`src/rtl/ws281x_recv.sv`:
```
// WS281x line decoder: classifies pulses into bits and writes MSB-first bytes to a 64x4 byte-lane RAM.
// Optional macro WS281X_RECV_GLITCH_FILTER_EN adds a 3-sample majority filter after the synchronizer.
module ws281x_recv (
   input  logic        clk_in,
   input  logic        rst_in,
   input  logic        ws281x_data_in,
   input  logic [7:0]  bit_thr_cnt_in,
   input  logic [15:0] rst_cnt_in,
   output logic        wr_en_out,
   output logic [5:0]  wr_addr_out,
   output logic [7:0]  wr_data_out,
   output logic [3:0]  wr_byte_en_out,
   output logic        wr_done_out,
   output logic        err_out
);

   typedef enum logic [1:0] {SYNC, IDLE, HIGH, LOW} state_t;

   state_t      state;
   logic        sync_q1;
   logic        sync_q2;
   logic        line;
   logic        line_q;
   logic        rise;
   logic        fall;
   logic        pend_rise;
   logic [7:0]  high_cnt;
   logic [15:0] low_cnt;
   logic [15:0] rst_eff;
   logic [7:0]  shreg;
   logic [2:0]  bit_cnt;
   logic [8:0]  byte_cnt;
   logic        new_bit;
   logic [7:0]  byte_nx;

   always_ff @(posedge clk_in) begin
      if (rst_in) begin
         sync_q1 <= 1'b0;
         sync_q2 <= 1'b0;
      end else begin
         sync_q1 <= ws281x_data_in;
         sync_q2 <= sync_q1;
      end
   end

`ifdef WS281X_RECV_GLITCH_FILTER_EN
   logic tap1;
   logic tap2;
   logic filt_q;

   // Registered majority of three samples: single-cycle pulses never win.
   always_ff @(posedge clk_in) begin
      if (rst_in) begin
         tap1   <= 1'b0;
         tap2   <= 1'b0;
         filt_q <= 1'b0;
      end else begin
         tap1   <= sync_q2;
         tap2   <= tap1;
         filt_q <= (sync_q2 & tap1) | (sync_q2 & tap2) | (tap1 & tap2);
      end
   end

   assign line = filt_q;
`else
   assign line = sync_q2;
`endif

   always_ff @(posedge clk_in) begin
      if (rst_in) line_q <= 1'b0;
      else        line_q <= line;
   end

   assign rise    = line & ~line_q;
   assign fall    = ~line & line_q;
   assign rst_eff = (rst_cnt_in == 16'd0) ? 16'd1 : rst_cnt_in;
   assign new_bit = high_cnt > bit_thr_cnt_in;
   assign byte_nx = {shreg[6:0], new_bit};

   always_ff @(posedge clk_in) begin
      if (rst_in) begin
         state          <= SYNC;
         pend_rise      <= 1'b0;
         high_cnt       <= 8'd0;
         low_cnt        <= 16'd0;
         shreg          <= 8'd0;
         bit_cnt        <= 3'd0;
         byte_cnt       <= 9'd0;
         wr_en_out      <= 1'b0;
         wr_addr_out    <= 6'd0;
         wr_data_out    <= 8'd0;
         wr_byte_en_out <= 4'd0;
         wr_done_out    <= 1'b0;
         err_out        <= 1'b0;
      end else begin
         wr_en_out   <= 1'b0;
         wr_done_out <= 1'b0;
         err_out     <= 1'b0;
         unique case (state)
            SYNC: begin
               pend_rise <= 1'b0;
               if (line)                   low_cnt <= 16'd0;
               else if (low_cnt >= rst_eff) state  <= IDLE;
               else                        low_cnt <= low_cnt + 16'd1;
            end
            IDLE: begin
               if (rise || pend_rise) begin
                  state     <= HIGH;
                  high_cnt  <= 8'd1;
                  pend_rise <= 1'b0;
               end
            end
            HIGH: begin
               if (fall) begin
                  state   <= LOW;
                  low_cnt <= 16'd1;
                  shreg   <= byte_nx;
                  if (bit_cnt == 3'd7) begin
                     bit_cnt <= 3'd0;
                     // Capacity is full once byte_cnt hits 256: drop and flag.
                     if (byte_cnt[8]) begin
                        err_out <= 1'b1;
                     end else begin
                        wr_en_out      <= 1'b1;
                        wr_addr_out    <= byte_cnt[7:2];
                        wr_data_out    <= byte_nx;
                        wr_byte_en_out <= 4'b0001 << byte_cnt[1:0];
                        byte_cnt       <= byte_cnt + 9'd1;
                     end
                  end else begin
                     bit_cnt <= bit_cnt + 3'd1;
                  end
               end else if (high_cnt != 8'hFF) begin
                  high_cnt <= high_cnt + 8'd1;
               end
            end
            LOW: begin
               // Frame end wins over a coincident rise; the rise is latched for IDLE.
               if (low_cnt >= rst_eff) begin
                  state       <= IDLE;
                  pend_rise   <= rise;
                  wr_done_out <= byte_cnt != 9'd0;
                  err_out     <= bit_cnt != 3'd0;
                  byte_cnt    <= 9'd0;
                  bit_cnt     <= 3'd0;
               end else if (rise) begin
                  state    <= HIGH;
                  high_cnt <= 8'd1;
               end else if (low_cnt != 16'hFFFF) begin
                  low_cnt <= low_cnt + 16'd1;
               end
            end
            default: state <= SYNC;
         endcase
      end
   end

endmodule

```
`config.mk`:
```
export PLATFORM = asap7
export DESIGN_NAME = ws281x_recv
export DESIGN_NICKNAME = d
export VERILOG_FILES = /design/src/rtl/ws281x_recv.sv
export SDC_FILE = /design/constraint.sdc
export NUM_CORES = 1
export LEC_CHECK = 0
export BUFFER_PORTS_ARGS = -buffer_cell BUFx2_ASAP7_75t_R
export CELL_PAD_IN_SITES_DETAIL_PLACEMENT = 1
export CELL_PAD_IN_SITES_GLOBAL_PLACEMENT = 1
export CORE_MARGIN = 1.5
export CORE_UTILIZATION = 50
export CORNER = TC
export CTS_CLUSTER_SIZE = 25
export DETAILED_ROUTE_END_ITERATION = 6
export GPL_TIMING_DRIVEN = 0
export MAX_ROUTING_LAYER = M5
export PLACE_DENSITY_LB_ADDON = 0.1
export SYNTH_ARGS = -nofsm -noshare
export SYNTH_HDL_FRONTEND = slang
export SYNTH_SLANG_ARGS = --single-unit
```
`constraint.sdc`:
```
# times in ps, capacitances in fF
create_clock -name clk_in -period 1093 [get_ports clk_in]
set_input_delay 218.6 -clock clk_in [delete_from_list [all_inputs] [get_ports clk_in]]
set_output_delay 218.6 -clock clk_in [all_outputs]
set_load 2 [all_outputs]
```
# Yosys cells after proc, flatten, opt, wreduce, memory -nomap -nowiden
# Cells that the tools add are included.
# word_totals
reg_bits	70
input_bits	27
output_inout_bits	21
word_cells	114
# op_classes
n_addsub	4
n_lt_le_gt_ge	2
eq_ne	21
shifts	1
mux	39
bitwise	10
n_reduce_logical	20
# op_table
operator	count
16-bit two-way mux	7
16-bit one-hot mux with 3 select lines	1
8-bit two-way mux	5
9-bit two-way mux	4
2-bit != test (second input constant)	13
8-bit one-hot mux with 3 select lines	1
9-bit one-hot mux with 2 select lines	1
16-bit by 1-bit adder with 16-bit output (second input constant)	1
16-bit >= comparator	1
16-bit logical NOT	1
16-bit != test (second input constant)	1
2-bit two-way mux	6
6-bit AND reduction	2
3-bit nonzero test	4
5-bit AND reduction	2
9-bit by 1-bit adder with 9-bit output (second input constant)	1
3-bit two-way mux	3
9-bit nonzero test	1
8-bit by 1-bit adder with 8-bit output (second input constant)	1
8-bit greater-than comparator	1
8-bit != test (second input constant)	1
1-bit inverter	8
2-bit one-hot mux with 4 select lines	1
4-bit AND reduction	2
18 further kinds	28

# Depth between registers and ports, before layout
# depth
depth_word	6
ltp_mapped	9

# Least setup slack after synthesis
# OpenSTA, ideal clock, no wires.
# synth_timing
path_type	input -> register
start	input port rst_cnt_in[14]
end	register err_out
arrival_time_ps	483.7
path_slack_ps	589.1
path_stages	8
cell_sequence	XNOR2x1 OR4x1 OR4x2 AOI211x1 OA31x2 BUFx6f AO21x1 AND3x2
# synth_via
elab_chain_len	5
# synth_lines
item	line_no	text
from (decl)	8	input logic [15:0] rst_cnt_in,
16-bit logical NOT	76	assign rst_eff = (rst_cnt_in == 16'd0) ? 16'd1 : rst_cnt_in;
16-bit two-way mux (*)	76	
16-bit >= comparator (*)	139	if (low_cnt >= rst_eff) begin
1-bit two-way mux (*)	139	
1-bit one-hot mux with 2 select lines (*)	99	unique case (state)
to (signal assigned)	94	err_out <= 1'b0;
to (signal assigned)	98	err_out <= 1'b0;
to (signal assigned)	143	err_out <= bit_cnt != 3'd0;
to (decl)	14	output logic err_out
# Mark *: on every way between the ends. The rest lies on a longest branch, timed or not.
# A chain may end at the register's enable or synchronous reset.

# Worst setup path after layout
# layout_timing
start	input port rst_cnt_in[13]
end	register err_out
# Same word-level chain as after synthesis.

==> summary.txt <==
Crit-path cells: BUFx2 > XNOR2x1 > OR4x1 > OR4x2 > AOI211x1 > OA31x2 > BUFx6f > AO21x1 > AND3x2
Status: finished, final reports clean
PwrDens: 1980 nW/um^2
First-pass GRT wire length: 2.21 mm
Final period util: 0.445
Netlist cell types: 44
# setup viols final: 0
WS Path Type: input port to flop
H-Tree Depth: 3
CP bufs+invs: 2
Cts bufs inserted: 9
Post-Route WL: 1.36 mm
R2R cell count: 8
Routability Congestion: 0.554
Core box area: 118 um^2
Final ANT Viol Nets: 0
Most common cell in the netlist: INVx1
Maximum VDD drop: 1030 uV
Post-CTS Setup Inserts: 0
Total GRT Usage: 0.112
HP Class: flop to flop
Max Cap Violations: 0
Slew Limit Fails: 0
Via count: 4682
Num rows: 40
Max frequency: 2060 MHz
Top FF cell, synth: DFFHQNx1
Layout cell share with drive strength beyond 1: 0.363
Avg Synthesized Cell Area: 0.122 um^2
Dpl hpwl: 1.04 mm
Routed vias/inst: 7.32
Synthesized area: 60.6 um^2
Worst skew pair latency: 64 ps
Post-route cell area: 67.9 um^2
Adder-Cell Fraction of Synth Area: 0.0154
DRC viols: 0
Die ar.: 196 um^2
Diodes inserted: 0
IO Count: 48
Setup crit end kind: flop
Area fraction of the dominant cell type after synthesis: 0.337
Pin count of the biggest net entering global routing: 13
Largest family of logic cells by synthesized area: simple AND/OR/NAND/NOR gates
Warnings, synthesis: 1
Die H: 14.0 um
Post-synthesis compound-gate area fraction: 0.261
Worst-path fanout max: 10
Number of port buffers: 47
Gr ovfl total: 0
Nets: 582
CTS tree: done
Seq/Total Area, Yosys: 0.337
Area Overhead vs Synth: 12.0%
RSZ-0062 raised after global routing: false
Setup TNS: 0 ps
Worst-Margin Slew: 81.6 ps
Worst-path clk slew: 23 ps
Initial Utilization: 0.512
Post-cts sizing count: 0
Max incr delay on CP: 55 ps
Yosys top cell by area: DFFHQNx1
Syn Inst Count: 497
Fill cells: 924
Reg2reg end: err_out
Worst hold endpoint: line
Die Wd: 14.0 um
Critical Path Source Type: input port
Number of global-route vias before repair: 4686
Post-CTS Hold Fix Bufs: 0
Crit path max-delay family: simple AND/OR/NAND/NOR gates
Dominant cells by area after synthesis: DFFHQNx1 34%, OA211x2 6.0%, INVx1 5.6%, OR3x1 5.2%, NAND2x1 4.9%
Leak: 0.0662 uW
TritonCTS sink count: 70
Worst Skew: 4.69 ps
WP data required: 1144 ps
Drt pass-1 iters: 4
WL/cell: 2.13 um
Hold depth: 1
Max_slew headroom: 0.745
Simple-Gate Fraction of Synth Area: 0.272
Hold path startpoint: sync_q1
Most instantiated cells after synthesis: 78 x INVx1, 70 x DFFHQNx1, 36 x OR3x1
Worst r2r src: low_cnt[13]
Arrival time worst endpoint: 537 ps
Root Buffer: BUFx4
Reg area: 20.4 um^2
CTS max path bufs: 2
Iter 0 DRT Violations: 109
Post-synthesis xor/xnor area fraction: 0.0221
Synth Net Count: 524
Hold violation count in the final report: 0
Ys async rst share: 0
Multi-input gate area: 34.6 um^2
Final min period: 486 ps
Placed Area: 66.4 um^2
Placed cells: 624
Critical Path Slowest Stage Cell: OA31x2
Flop2flop setup slack: 702 ps
Post-route insts no fill: 640
#FFs+latches synth: 70
==> where the power goes <==
group	internal, uW	switching (uW)
Sequential	75.7	0.417
Combinational	4.34	5.42
Clock	19.5	29.1
Total	99.5	35.0
==> sequential cells by signal, summed over array words and instances, names as in the netlist, 2 cells and up <==
name	flops
bit_cnt	3
state	2
high_cnt	8
wr_byte_en_out	4
shreg	7
wr_addr_out	6
wr_data_out	8
byte_cnt	9
low_cnt	16
==> layout by cell type, fill, tap and decap left out, drive strengths merged, types with 11 or more instances in the layout <==
| cell type | instances |
|---|---|
| BUF | 86 |
| INV | 84 |
| DFFHQN | 70 |
| OR3 | 36 |
| NAND2 | 34 |
| OA211 | 31 |
| NOR2 | 25 |
| AND2 | 22 |
| OR4 | 21 |
| AND3 | 20 |
| AO21 | 17 |
| OA21 | 17 |
| AO32 | 16 |
| OR2 | 11 |
==> layer usage <==
layer	up-vias	GRT usage	wire, um
M1	1863	-	-
M2	2594	0.180	534
M3	186	0.186	700
M4	39	0.0222	82
M5	0	0.0258	47
M6	0	-	0
M7	-	-	0
==> worst max-delay path by stage <==
stage	to	slack (ps)	cells past startpoint	from
floorplan	err_out	589	8	rst_cnt_in[14]
global placement	err_out	540	9	rst_cnt_in[13]
detailed placement	err_out	538	9	rst_cnt_in[13]
CTS	err_out	609	9	rst_cnt_in[13]
global route	err_out	605	9	rst_cnt_in[15]
finish	err_out	607	9	rst_cnt_in[13]
==> worst reg2reg max path, stage delays in order, from the launching register on <==
cell      delay, ps
DFFHQNx1         74
XNOR2x1          31
OR4x1            48
OR4x2            54
AOI211x1         37
OA31x2           56
BUFx6f           32
AO21x1           21
AND3x2           28
==> logic make-up after synthesis <==
kind of cell             after synthesis
AO/OA/AOI/OAI                        124
flip-flops                            70
buffers and inverters                107
XOR/XNOR                               8
AND/OR/NAND/NOR                      181
adder cells (fa/ha/maj)                7
==> metrics by stage <==
stage	utilization	power, uW	hold WS [ps]	setup slack (ps)
after floorplan	-	85.5	48.9	589
after global placement	0.561	89.0	49.3	540
after detailed placement	0.561	89.2	50.0	538
after CTS	0.573	135	50.0	609
after global routing	0.573	138	52.4	605
final	0.573	135	49.7	607
==> cell type report <==
| class | instances | area share |
|---|---|---|
| clock inverter | 5 | 0.00601 |
| multi-input combinational | 320 | 0.510 |
| tap | 80 | 0.0344 |
| inverter | 79 | 0.0511 |
| timing repair buffer | 47 | 0.0505 |
| sequential | 70 | 0.301 |
| buffer | 28 | 0.0314 |
| clock buffer | 11 | 0.0163 |
(Power assumes the default switching activity.)
